**src/rtl/loader_pkg.sv**
```systemverilog
// Shared types and frame constants for the UART instruction-memory boot loader.
// The CHECK state is only entered when LOADER_CHECKSUM_EN is defined.
package loader_pkg;

    localparam int UART_DATA_BITS = 8;
    localparam int LEN_BYTES      = 2;

    typedef enum logic [2:0] {
        WAIT_LEN0,
        WAIT_LEN1,
        LOAD,
        CHECK,
        DONE,
        ERROR
    } loader_state_e;

    typedef enum logic [1:0] {
        RX_IDLE,
        RX_START,
        RX_DATA,
        RX_STOP
    } rx_state_e;

endpackage

```
**src/rtl/uart_rx.sv**
```systemverilog
// 8N1 UART receiver with a 2-flop input synchroniser and centre-of-bit sampling.
// Emits one-cycle rx_valid (good stop bit) or rx_ferr (stop bit low) pulses.
module uart_rx
    import loader_pkg::*;
#(
    parameter int CLKS_PER_BIT = 868
) (
    input  logic                      clk,
    input  logic                      rst_n,
    input  logic                      rxd,
    output logic [UART_DATA_BITS-1:0] rx_byte,
    output logic                      rx_valid,
    output logic                      rx_ferr
);

    localparam int CNT_W = (CLKS_PER_BIT > 1) ? $clog2(CLKS_PER_BIT) : 1;
    localparam int BIT_W = $clog2(UART_DATA_BITS);
    localparam logic [CNT_W-1:0] HALF_CNT = CNT_W'(CLKS_PER_BIT / 2 - 1);
    localparam logic [CNT_W-1:0] FULL_CNT = CNT_W'(CLKS_PER_BIT - 1);
    localparam logic [BIT_W-1:0] LAST_BIT = BIT_W'(UART_DATA_BITS - 1);

    rx_state_e                 state_q, state_d;
    logic                      sync1_q, sync2_q, prev_q;
    logic [CNT_W-1:0]          cnt_q, cnt_d;
    logic [BIT_W-1:0]          bit_q, bit_d;
    logic [UART_DATA_BITS-1:0] shift_q, shift_d;
    logic [UART_DATA_BITS-1:0] byte_q, byte_d;
    logic                      valid_q, valid_d;
    logic                      ferr_q, ferr_d;
    logic                      fall_edge;

    // Edge (not level) start detection so a line stuck low after a framing error cannot retrigger.
    assign fall_edge = prev_q && !sync2_q;

    always_ff @(posedge clk or negedge rst_n) begin
        if (!rst_n) begin
            state_q <= RX_IDLE;
        end else begin
            state_q <= state_d;
        end
    end

    always_comb begin
        state_d = state_q;
        case (state_q)
            RX_IDLE:  if (fall_edge) state_d = RX_START;
            RX_START: if (cnt_q == HALF_CNT) state_d = sync2_q ? RX_IDLE : RX_DATA;
            RX_DATA:  if (cnt_q == FULL_CNT && bit_q == LAST_BIT) state_d = RX_STOP;
            RX_STOP:  if (cnt_q == FULL_CNT) state_d = RX_IDLE;
            default:  state_d = RX_IDLE;
        endcase
    end

    always_comb begin
        cnt_d   = cnt_q + 1'b1;
        bit_d   = bit_q;
        shift_d = shift_q;
        byte_d  = byte_q;
        valid_d = 1'b0;
        ferr_d  = 1'b0;
        case (state_q)
            RX_IDLE: begin
                cnt_d = '0;
                bit_d = '0;
            end
            RX_START: begin
                if (cnt_q == HALF_CNT) cnt_d = '0;
            end
            RX_DATA: begin
                if (cnt_q == FULL_CNT) begin
                    cnt_d   = '0;
                    bit_d   = bit_q + 1'b1;
                    shift_d = {sync2_q, shift_q[UART_DATA_BITS-1:1]};
                end
            end
            RX_STOP: begin
                if (cnt_q == FULL_CNT) begin
                    cnt_d = '0;
                    if (sync2_q) begin
                        valid_d = 1'b1;
                        byte_d  = shift_q;
                    end else begin
                        ferr_d = 1'b1;
                    end
                end
            end
            default: cnt_d = '0;
        endcase
    end

    always_ff @(posedge clk or negedge rst_n) begin
        if (!rst_n) begin
            sync1_q <= 1'b1;
            sync2_q <= 1'b1;
            prev_q  <= 1'b1;
            cnt_q   <= '0;
            bit_q   <= '0;
            shift_q <= '0;
            byte_q  <= '0;
            valid_q <= 1'b0;
            ferr_q  <= 1'b0;
        end else begin
            sync1_q <= rxd;
            sync2_q <= sync1_q;
            prev_q  <= sync2_q;
            cnt_q   <= cnt_d;
            bit_q   <= bit_d;
            shift_q <= shift_d;
            byte_q  <= byte_d;
            valid_q <= valid_d;
            ferr_q  <= ferr_d;
        end
    end

    assign rx_byte  = byte_q;
    assign rx_valid = valid_q;
    assign rx_ferr  = ferr_q;

endmodule

```
**src/rtl/uart_imem_loader.sv**
```systemverilog
// UART boot loader: receives a length-prefixed image and writes it into instruction memory,
// holding the core in reset until done. Define LOADER_CHECKSUM_EN to require a trailing checksum byte.
module uart_imem_loader
    import loader_pkg::*;
#(
    parameter int DATA_W       = 32,
    parameter int DEPTH        = 64,
    parameter int CLKS_PER_BIT = 868,
    localparam int WORD_BYTES  = DATA_W / 8,
    localparam int ADDR_W      = $clog2(DEPTH)
) (
    input  logic              clk,
    input  logic              rst_n,
    input  logic              rxd,
    input  logic              reload,
    output logic              mem_we,
    output logic [ADDR_W-1:0] mem_addr,
    output logic [DATA_W-1:0] mem_wdata,
    output logic              cpu_rst_n,
    output logic              load_done,
    output logic              load_err
);

    localparam int BC_W  = (WORD_BYTES > 1) ? $clog2(WORD_BYTES) : 1;
    localparam int LEN_W = 8 * LEN_BYTES;
    localparam logic [LEN_W-1:0] DEPTH_L   = LEN_W'(DEPTH);
    localparam logic [BC_W-1:0]  LAST_BYTE = BC_W'(WORD_BYTES - 1);
`ifdef LOADER_CHECKSUM_EN
    localparam loader_state_e AFTER_LOAD = CHECK;
`else
    localparam loader_state_e AFTER_LOAD = DONE;
`endif

    logic [UART_DATA_BITS-1:0] rx_byte;
    logic                      rx_valid, rx_ferr;

    loader_state_e     state_q, state_d;
    logic [LEN_W-1:0]  len_q, len_d;
    logic [BC_W-1:0]   byte_cnt_q, byte_cnt_d;
    logic [ADDR_W-1:0] addr_q, addr_d;
    logic [DATA_W-1:0] wdata_q, wdata_d;
    logic              we_q, we_d;
    logic              cpu_rst_n_q, cpu_rst_n_d;
    logic              done_q, done_d;
    logic              err_q, err_d;
    logic [LEN_W-1:0]  len_full;
    logic              last_word;
`ifdef LOADER_CHECKSUM_EN
    logic [7:0]        sum_q, sum_d;
`endif

    uart_rx #(
        .CLKS_PER_BIT(CLKS_PER_BIT)
    ) u_rx (
        .clk     (clk),
        .rst_n   (rst_n),
        .rxd     (rxd),
        .rx_byte (rx_byte),
        .rx_valid(rx_valid),
        .rx_ferr (rx_ferr)
    );

    assign len_full  = {rx_byte, len_q[7:0]};
    assign last_word = (LEN_W'(addr_q) == len_q - LEN_W'(1));

    always_ff @(posedge clk or negedge rst_n) begin
        if (!rst_n) begin
            state_q <= WAIT_LEN0;
        end else begin
            state_q <= state_d;
        end
    end

    always_comb begin
        state_d = state_q;
        case (state_q)
            WAIT_LEN0: begin
                if (rx_ferr) state_d = ERROR;
                else if (rx_valid) state_d = WAIT_LEN1;
            end
            WAIT_LEN1: begin
                if (rx_ferr) state_d = ERROR;
                else if (rx_valid) begin
                    if (len_full == '0) state_d = AFTER_LOAD;
                    else if (len_full > DEPTH_L) state_d = ERROR;
                    else state_d = LOAD;
                end
            end
            LOAD: begin
                if (rx_ferr) state_d = ERROR;
                else if (rx_valid && byte_cnt_q == LAST_BYTE && last_word) state_d = AFTER_LOAD;
            end
`ifdef LOADER_CHECKSUM_EN
            CHECK: begin
                if (rx_ferr) state_d = ERROR;
                else if (rx_valid) state_d = (8'(rx_byte + sum_q) == 8'h00) ? DONE : ERROR;
            end
`endif
            DONE, ERROR: begin
                if (reload) state_d = WAIT_LEN0;
            end
            default: state_d = ERROR;
        endcase
    end

    // Word assembly, write strobe and address stepping; the address advances in the write cycle.
    always_comb begin
        len_d      = len_q;
        byte_cnt_d = byte_cnt_q;
        addr_d     = addr_q;
        wdata_d    = wdata_q;
        we_d       = 1'b0;
`ifdef LOADER_CHECKSUM_EN
        sum_d      = sum_q;
        if (rx_valid && (state_q == WAIT_LEN0 || state_q == WAIT_LEN1 || state_q == LOAD)) begin
            sum_d = sum_q + rx_byte;
        end
`endif
        if (state_q == LOAD && we_q) addr_d = addr_q + 1'b1;
        case (state_q)
            WAIT_LEN0: begin
                if (rx_valid) len_d = {len_q[LEN_W-1:8], rx_byte};
            end
            WAIT_LEN1: begin
                if (rx_valid) begin
                    len_d      = len_full;
                    byte_cnt_d = '0;
                end
            end
            LOAD: begin
                if (rx_valid) begin
                    wdata_d[8*byte_cnt_q +: 8] = rx_byte;
                    if (byte_cnt_q == LAST_BYTE) begin
                        byte_cnt_d = '0;
                        we_d       = 1'b1;
                    end else begin
                        byte_cnt_d = byte_cnt_q + 1'b1;
                    end
                end
            end
            DONE, ERROR: begin
                if (reload) begin
                    addr_d     = '0;
                    byte_cnt_d = '0;
`ifdef LOADER_CHECKSUM_EN
                    sum_d      = '0;
`endif
                end
            end
            default: ;
        endcase
    end

    always_comb begin
        cpu_rst_n_d = (state_q == DONE);
        done_d      = (state_q == DONE);
        err_d       = (state_q == ERROR);
    end

    always_ff @(posedge clk or negedge rst_n) begin
        if (!rst_n) begin
            len_q       <= '0;
            byte_cnt_q  <= '0;
            addr_q      <= '0;
            wdata_q     <= '0;
            we_q        <= 1'b0;
            cpu_rst_n_q <= 1'b0;
            done_q      <= 1'b0;
            err_q       <= 1'b0;
`ifdef LOADER_CHECKSUM_EN
            sum_q       <= '0;
`endif
        end else begin
            len_q       <= len_d;
            byte_cnt_q  <= byte_cnt_d;
            addr_q      <= addr_d;
            wdata_q     <= wdata_d;
            we_q        <= we_d;
            cpu_rst_n_q <= cpu_rst_n_d;
            done_q      <= done_d;
            err_q       <= err_d;
`ifdef LOADER_CHECKSUM_EN
            sum_q       <= sum_d;
`endif
        end
    end

    assign mem_we    = we_q;
    assign mem_addr  = addr_q;
    assign mem_wdata = wdata_q;
    assign cpu_rst_n = cpu_rst_n_q;
    assign load_done = done_q;
    assign load_err  = err_q;

endmodule

```
**config.mk**
```make
export PLATFORM = asap7
export DESIGN_NAME = uart_imem_loader
export DESIGN_NICKNAME = d
export VERILOG_FILES = /design/src/rtl/loader_pkg.sv /design/src/rtl/uart_rx.sv /design/src/rtl/uart_imem_loader.sv
export SDC_FILE = /design/constraint.sdc
export NUM_CORES = 1
export LEC_CHECK = 0
export BUFFER_PORTS_ARGS = -buffer_cell BUFx4_ASAP7_75t_R
export CORE_ASPECT_RATIO = 1.2
export CORE_MARGIN = 1
export CORE_UTILIZATION = 25
export CORNER = TC
export CTS_CLUSTER_DIAMETER = 15
export CTS_CLUSTER_SIZE = 25
export DETAILED_ROUTE_END_ITERATION = 8
export PLACE_DENSITY_LB_ADDON = 0.15
export SLEW_MARGIN = 0
export SYNTH_ARGS = -nofsm -noshare
export SYNTH_HDL_FRONTEND = slang
export SYNTH_SLANG_ARGS = --single-unit
```
**constraint.sdc**
```tcl
# times in ps, capacitances in fF
create_clock -name clk -period 280 [get_ports clk]
set_clock_uncertainty 15 [all_clocks]
set_input_delay 28 -clock clk [delete_from_list [all_inputs] [get_ports clk]]
set_output_delay 28 -clock clk [all_outputs]
set_load 5 [all_outputs]
```
==> results of run 1 <==
stage by stage:
step	instances	power (W)
after floorplan	577	0.000341
after global placement	797	0.000371
after detailed placement	797	0.000373
after CTS	830	0.000621
after global routing	839	0.000645
final	839	0.000620
sequential cells by signal, summed over array words and instances (netlist names), 2 cells and up:
register	cells
mem_addr	6
u_rx.rx_byte	8
state_q	3
byte_cnt_q	2
u_rx.state_q	2
u_rx.bit_q	3
len_q	16
u_rx.cnt_q	10
mem_wdata	32
u_rx.shift_q	8
cells in the mapped netlist:
cell          n  area share
AND2x2       38       0.046
AND3x1       46       0.055
AND4x1       13       0.018
AND4x2        1      0.0016
AND5x1        2      0.0032
AND5x2        4       0.016
AO211x2       1      0.0032
AO21x1        9       0.011
AO31x2        1      0.0032
AO32x1        2      0.0032
AO32x2        1      0.0018
AOI211x1      1      0.0024
AOI21x1      49       0.079
BUFx2        18       0.018
BUFx3         5      0.0060
BUFx4f        1      0.0016
BUFx6f        6       0.012
DFFASRHQNx1  98        0.51
INVx1        59       0.035
INVx2         3      0.0024
NAND2x1      38       0.046
NAND3x1       1      0.0022
NOR2x1        9       0.011
NOR3x1        1      0.0022
OA211x2       3      0.0048
OA21x2       24       0.034
OAI21x1       8       0.013
OR2x2         9       0.011
OR3x1        13       0.016
OR4x1         3      0.0042
OR5x1         1      0.0016
TIEHIx1       1     0.00060
XNOR2x1       3      0.0072
XNOR2x2       3      0.0066
XOR2x2        5       0.011
power by group:
part	internal (W)	switching, W	total (W)
combinational	0.0000454	0.0000684	0.000114
sequential	0.000246	0.0000104	0.000257
clock	0.0000998	0.000149	0.000249
area by class of cell:
class,count,area [um^2],area share
clock inverter,4,0.583,0.00615
inverter,62,2.81,0.0297
timing repair buffer,140,13.3,0.140
clock buffer,12,1.40,0.0148
tie,98,4.29,0.0452
tap,136,3.97,0.0419
sequential,98,37.1,0.392
multi-input combinational,289,31.3,0.330
layer usage:
layer  wire length, um  vias to the layer above
M1                   -                     1912
M2                 629                     2891
M3                 848                      159
M4                  78                       38
M5                  37                        0
M6                   0                        0
M7                   0                        -
tightest hold or removal path: stages:
cell    delay [ps]
BUFx2           13
BUFx4           22
BUFx2           17
INVx1            8
AO32x2          23
worst max path at each step:
stage	from	slack (ps)	to	depth (start not counted)
3_5_place_dp	len_q[2]	-16	state_q[2]	6
6_report	len_q[2]	-17	state_q[2]	6
5_1_grt	len_q[1]	-22	state_q[2]	6
3_3_place_gp	len_q[1]	-14	state_q[2]	6
2_1_floorplan	len_q[0]	-13	state_q[2]	7
4_1_cts	len_q[1]	-17	state_q[2]	6
logic make-up after synthesis:
group	Yosys count	share of synthesized area
AOI/OAI and AO/OA	99	0.155
buffers and inverters	92	0.0756
DFF	98	0.511
other	1	0.000602
and+or+nand+nor	179	0.233
xor gates and xnor gates	11	0.0249
what timing repair did:
item                                   4_1_cts  5_1_grt
endpoints found under the hold margin       60        0
gates resized for setup                     10       16
setup buffers                                4        9
gates cloned                                 4        0
setup endpoints to repair                   23       47
pin swaps                                    6       31
hold buffers                                10        0
==> metrics.txt, run 1 <==
critical path startpoint category=flip-flop; worst reg2reg path depth=6; slowest CP cell=DFFASRHQNx1; Avg Cell Area, Syn=roughly 0.15 um^2; cell area after layout=roughly 95 um^2; Antenna Cells=0; CP dominant cell by count=AND5x2; end of the worst register-to-register path=state_q[2]; nets@finish=approximately 700; via count=roughly 5,000; setup slack after layout=-17.1 ps; Total GRT Usage=0.0547; routability cong.=0.551; reg2reg start=len_q[2]; global routing usage on M4=0.0141; WS Path Type=reg -> reg; detailed placement HPWL=1160 um; clk slew on worst S/H paths=~31 ps; Worst setup EP type=flip-flop; IO Pins=between 40 and 50; flop2flop setup slack=-17 ps; vias in the first global route=between 4,000 and 5,000; cell area power density=6540 nW/um^2; drt first-iter violations=58; Final Max Tran Viols=0; Top Usage Layer GRT=M2; root buf cell=BUFx4; TritonCTS buffer count=9; Post-DP Area=89.3 um^2; Die ar.=around 360 um^2; RSZ-0062 raised after global routing=true; Synthesis Warnings=1; Final min period=between 200 and 300 ps; drt drc=0; Hold Crit Class=in -> reg; wire per inst=roughly 1.9 um; Post-Syn Area=between 70 and 80 um^2; htree depth=3; first-pass GRT wire length=2490 um; Max Buffers Root-to-Sink=2; Final Hold Viols=0; Hold WS=about 10 ps; Fillers=between 1,000 and 1,500; CP Data Arrival Time=around 330 ps; Leakage=slightly above 90 nW; worst hold path depth=5; Buf/Inv on CP=0; HP Start=reload; routed wire length=1600 um; first drt pass iteration count=3; residual overflow from global routing=0; MaxCap Viol Count=0; share of layout cells above drive strength 1=0.371; port buffer count=45; DIE HEIGHT=20.7 um; core area=between 200 and 300 um^2; status=finished, violations left; IR drop worst, VDD=approximately 0.0026 V; Distinct cells, synth=35; Yosys reg bits=between 90 and 100; Initial Utilization=0.256; Worst Path Required=317 ps; final worst-path cycle share=1.06; clock sink total=98; Crit path max-delay family=simple AND/OR/NAND/NOR gates; f_max=about 3400 MHz; setup TNS=-53.6 ps; largest net degree at the start of global routing=53; relative max-transition margin=0.671; routed vias/inst=a little under 6; Seq/Total Area, Yosys=0.511; M2 usage=0.119; GRT M3 Usage=0.116; Tightest Pin Transition=about 110 ps; final core utilization=0.333; crit-path max cell delay=79 ps; Place WS=-15.7 ps; Area Overhead vs Synth=30.3%; Max FO, Critical Path=5; commonest cells after routing, fill and taps aside=98 x DFFASRHQNx1, 98 x TIEHIx1, 75 x BUFx3, 57 x INVx1, 54 x BUFx4; die extent in x=approximately 18 um; # rows=around 70; crit-path cells=AND5x2 > AND4x1 > OA211x2 > AND5x2 > OR2x2 > AO32x2; violated checks=setup timing; Final ANT Viol Nets=0; Post-Syn Instances=480; clock latency on the worst-skew pair=~69 ps; Hold Path End=state_q[2]; final-report setup violation count=15; TritonCTS clock tree=built
Note: power is estimated with default switching activity, not from simulation.
==> run 2: changes to the inputs <==
==> constraint.sdc (replaced) <==
# times in ps, capacitances in fF
create_clock -name clk -period 335 [get_ports clk]
set_clock_uncertainty 15 [all_clocks]
set_input_delay 33.5 -clock clk [delete_from_list [all_inputs] [get_ports clk]]
set_output_delay 33.5 -clock clk [all_outputs]
set_load 5 [all_outputs]
==> metrics.txt, run 2 (synthesis results as in run 1) <==
Net Sw Power=0.000186 W (-18%); largest net degree at the start of global routing=41 (-23%); Antenna Cells=0 (unchanged); CTS resizes=0 (-10); DIE HEIGHT=20.7 um (unchanged); worst reg2reg path depth=6 (unchanged); Max FO, Critical Path=8 (+3); routed vias/inst=6.02 (+1.0%); crit-path cells=INVx2 > OR3x1 > OR5x1 > OR3x1 > XNOR2x1 > AND2x2; nets@finish=644 (-8.3%); core area=285 um^2 (unchanged); first-pass GRT wire length=2450 um (-1.7%); Worst Path Required=371 ps (+54 ps); clk slew on worst S/H paths=30 ps (about the same); Die ar.=363 um^2 (unchanged); CP dominant cell by count=OR3x1; MaxCap Viol Count=0 (unchanged); worst hold path depth=4 (-1); max reg flops=32 (unchanged); Fillers=1,376 (+0.66%); vias in the first global route=4,489 (-4.1%); first drt pass iteration count=2 (-1); clock latency on the worst-skew pair=67 ps (about the same); HP Start=rxd; htree depth=3 (unchanged); # rows=68 (unchanged); end of the worst register-to-register path=mem_addr[5]; residual overflow from global routing=0 (unchanged); CP Data Arrival Time=354 ps (+20 ps); Worst setup EP type=flip-flop; switching part of the total=0.362 (-0.00556); clock sink total=98 (unchanged); die extent in x=17.6 um (unchanged); Final Hold Viols=0 (unchanged); sequential power share=0.420 (+0.006); share of layout cells above drive strength 1=0.296 (-0.0751); commonest cells after routing, fill and taps aside=98 x DFFASRHQNx1, 98 x TIEHIx1, 59 x INVx1, 54 x BUFx4, 49 x AOI21x1; Final Max Tran Viols=0 (unchanged); Total GRT Usage=0.0537 (-0.000976); IR drop worst, VDD=0.00196 V (-23%); detailed placement HPWL=1140 um (-1.9%); Hold Path End=u_rx.sync1_q; Leakage=75.4 nW (-17%); root buf cell=BUFx4; flop2flop setup slack=17 ps (+34 ps); slowest CP cell=DFFASRHQNx1; status=finished, final reports clean; f_max=3150 MHz (-6.5%); P_int=0.000327 W (-16%); Max Buffers Root-to-Sink=2 (unchanged); combinational power share=0.163 (-0.021); drt first-iter violations=98 (+69%); via count=4,703 (-5.9%); wire length on M3=822 um (-3.1%); crit-path max cell delay=90 ps (+11 ps); Hold WS=6.32 ps (-4.13 ps); drt drc=0 (unchanged); TritonCTS buffer count=9 (unchanged); IO Pins=46 (unchanged); M4 WL post-DR=74 um (-5.1%); final worst-path cycle share=0.949 (-0.112); cell area power density=5840 nW/um^2 (-11%); critical path startpoint category=flip-flop; routed wire length=1560 um (-2.4%); Tightest Pin Transition=191 ps (+85.3 ps); reg2reg start=state_q[0]; WS Path Type=reg -> reg; Initial Utilization=0.256 (unchanged); setup TNS=0 ps (+53.6 ps); final-report setup violation count=0 (-15); RSZ-0062 raised after global routing=false; Final ANT Viol Nets=0 (unchanged); Final min period=318 ps (+20.7 ps); clock power share=0.416 (+0.014); wire per inst=1.99 um (+4.8%); TritonCTS clock tree=built; Area Overhead vs Synth=20.8%; routability cong.=0.532 (-3.6%); Hold Crit Class=in -> reg; Top Layer Used=M5; M2 wire length=624 um (-0.79%); relative max-transition margin=0.404 (-0.267); port buffer count=45 (unchanged)
-- run 2: stage by stage --
| step | setup slack, ps | area, um^2 | power [W] | utilization | cells |
|---|---|---|---|---|---|
| detailed placement | 22.9 | 85.2 | 0.000305 | 0.300 | 755 |
| floorplan | 33.5 | 77.0 | 0.000285 | - | 577 |
| CTS | 18.7 | 87.9 | 0.000521 | 0.309 | 781 |
| global placement | 25.8 | 85.2 | 0.000304 | 0.300 | 755 |
| finish | 17.2 | 87.9 | 0.000513 | 0.309 | 781 |
| global route | 9.46 | 87.9 | 0.000536 | 0.309 | 781 |
-- run 2: area by class of cell --
cell class / count / area (um^2) / area share
Multi-Input combinational cell: 289 / 30.0 / 0.342
Tap cell: 136 / 3.97 / 0.0451
Tie cell: 98 / 4.29 / 0.0488
Clock inverter: 4 / 0.379 / 0.00431
Clock buffer: 12 / 1.50 / 0.0171
Timing Repair Buffer: 82 / 7.80 / 0.0888
Inverter: 62 / 2.76 / 0.0314
Sequential cell: 98 / 37.1 / 0.423
-- run 2: power groups by stage --
stage	logic [W]	clock network, W	registers (W)
floorplan	0.0000647	0	0.000220
global placement	0.0000811	0	0.000223
detailed placement	0.0000820	0	0.000223
CTS	0.0000845	0.000221	0.000216
global route	0.0000898	0.000230	0.000216
finish	0.0000836	0.000214	0.000216
-- run 2: worst max-delay path: cells and delay by family (launching register included) --
kind                      cells  cell delay (ps)
and+or+nand+nor               4              160
xor gates and xnor gates      1               14
buffers and inverters         1               23
DFF                           1               90
-- run 2: how the worst max path moves through the flow --
stage	start	to	slack, ps	depth (start not counted)
floorplan	u_rx.cnt_q[0]	u_rx.state_q[1]	34	6
global placement	len_q[4]	state_q[2]	26	6
detailed placement	len_q[4]	state_q[2]	23	6
CTS	len_q[4]	state_q[2]	19	6
global route	state_q[0]	mem_addr[5]	9	6
finish	state_q[0]	mem_addr[5]	17	6
-- run 2: per-layer routing --
| metal | global-route usage | vias up |
|---|---|---|
| M1 | - | 1795 |
| M2 | 0.118 | 2731 |
| M3 | 0.114 | 139 |
| M4 | 0.0139 | 38 |
| M5 | 0.0144 | 0 |
| M6 | 0 | 0 |
| M7 | 0 | - |
-- run 2: what timing repair did --
action | 4_1_cts | 5_1_grt
hold buffers | 10 | 0
setup buffers | 0 | 0
hold endpoints to repair | 46 | 0
==> run 3: changes to the inputs <==
--- a/config.mk
+++ b/config.mk
@@ -7,7 +7,7 @@
 export LEC_CHECK = 0
 export BUFFER_PORTS_ARGS = -buffer_cell BUFx4_ASAP7_75t_R
 export CORE_ASPECT_RATIO = 1.2
-export CORE_MARGIN = 1
+export CORE_MARGIN = 3
 export CORE_UTILIZATION = 25
 export CORNER = TC
 export CTS_CLUSTER_DIAMETER = 15
==> metrics.txt, run 3 (synthesis results as in run 1) <==
status=finished, final reports clean; share of layout cells above drive strength 1=0.297 (+0.00109); Worst Path Required=371 ps (about the same); vias in the first global route=4,382 (-2.4%); HP Start=rxd; f_max=3210 MHz (+2.0%); IR drop worst, VDD=0.00185 V (-5.8%); commonest cells after routing, fill and taps aside=98 x DFFASRHQNx1, 98 x TIEHIx1, 59 x INVx1, 54 x BUFx4, 49 x AOI21x1; IO Pins=46 (unchanged); wire length on M3=791 um (-3.8%); critical path startpoint category=flip-flop; via count=4,692 (-0.23%); core area=285 um^2 (unchanged); setup TNS=0 ps (unchanged); MaxCap Viol Count=0 (unchanged); Tightest Pin Transition=159 ps (-31.8 ps); M4 WL post-DR=104 um (+41%); Max Buffers Root-to-Sink=2 (unchanged); drt drc=0 (unchanged); Worst Setup SP=len_q[1]; largest net degree at the start of global routing=38 (-7.3%); Initial Utilization=0.256 (unchanged); wire per inst=2.08 um (+4.6%); cell area power density=5940 nW/um^2 (+1.8%); final-report setup violation count=0 (unchanged); DIE HEIGHT=24.7 um (+19%); reg2reg start=len_q[1]; post-CTS setup buffer count=0 (unchanged); clock sink total=98 (unchanged); Leakage=75.5 nW (+0.20%); root buf cell=BUFx4; routed wire length=1630 um (+4.7%); first drt pass iteration count=4 (+2); port buffer count=45 (unchanged); TritonCTS clock tree=built; CTS resizes=0 (unchanged); max reg flops=32 (unchanged); Hold Crit Class=in -> reg; Antenna Cells=0 (unchanged); Max FO, Critical Path=6 (-2); first-pass GRT wire length=2520 um (+3.0%); TritonCTS buffer count=9 (unchanged); # rows=68 (unchanged); Fillers=1,356 (-1.5%); Final ANT Viol Nets=0 (unchanged); Final min period=312 ps (-6.29 ps); routability cong.=0.528 (-0.58%); flop2flop setup slack=23 ps (+6 ps); RSZ-0062 raised after global routing=false; routed vias/inst=6.00 (-0.36%); residual overflow from global routing=0 (unchanged); WS Path Type=reg -> reg; clock latency on the worst-skew pair=68 ps (about the same); die extent in x=21.6 um (+23%); final worst-path cycle share=0.930 (-0.0188); M2 wire length=705 um (+13%); Die ar.=532 um^2 (+47%); Design Power=0.000523 W (+2.0%); relative max-transition margin=0.504 (+0.0993); CP Data Arrival Time=347 ps (-7 ps); Area Overhead vs Synth=21.1%; nets@finish=645 (+0.16%); Hold Buf Count CTS=10 (unchanged); clk slew on worst S/H paths=30 ps (about the same); Total GRT Usage=0.0376 (-0.0161); Worst setup EP type=flip-flop; htree depth=3 (unchanged); drt first-iter violations=105 (+7.1%); final core utilization=0.309 (+0.000615); detailed placement HPWL=1230 um (+8.2%); Final Max Tran Viols=0 (unchanged); Final Hold Viols=0 (unchanged)
-- run 3: path summary, 6_finish.rpt --
kind	end	cells past startpoint
worst max-delay path	state_q[2]	6
worst min-delay path	u_rx.sync1_q	4
worst max register to register	state_q[2]	6
worst min register to register	u_rx.sync2_q	1
max in group asynchronous	u_rx.prev_q	5
min in group asynchronous	mem_wdata[20]	5
-- run 3: area by class of cell --
class	instances	area, um^2	share of cell area
clock inverters	3	0.321	0.00364
inverters	62	2.76	0.0313
multi-input cells	289	30.0	0.341
tie cells	98	4.29	0.0487
well taps	136	3.97	0.0450
flip-flops and latches	98	37.1	0.422
repair buffers	83	7.83	0.0889
clock buffers	13	1.71	0.0194
-- run 3: stage by stage --
stage	setup WS, ps	hold WS (ps)	cells	area, um^2
detailed placement	28.1	31.3	756	85.3
floorplan	33.5	-8.17	577	77.0
global route	17.6	1.38	782	88.0
CTS	22.9	2.74	782	88.0
global placement	30.8	31.3	756	85.3
finish	23.5	6.28	782	88.0
-- run 3: power breakdown --
part / internal (W) / switching (W)
Combinational: 0.0000309 / 0.0000503
Clock: 0.000102 / 0.000123
Sequential: 0.000206 / 0.0000116
Total: 0.000339 / 0.000185
-- run 3: routing by layer --
layer	track usage	share of wire
M6	0	0
M3	0.0741	0.49
M2	0.0867	0.43
M4	0.0126	0.064
M5	0.00928	0.017
M7	0	0
-- run 3: critical path: stages, from the launching register on --
cell         delay (ps)
DFFASRHQNx1          84
AND5x2               49
AND4x1               32
OA211x2              27
AND5x2               41
OR2x2                20
AO32x2               26
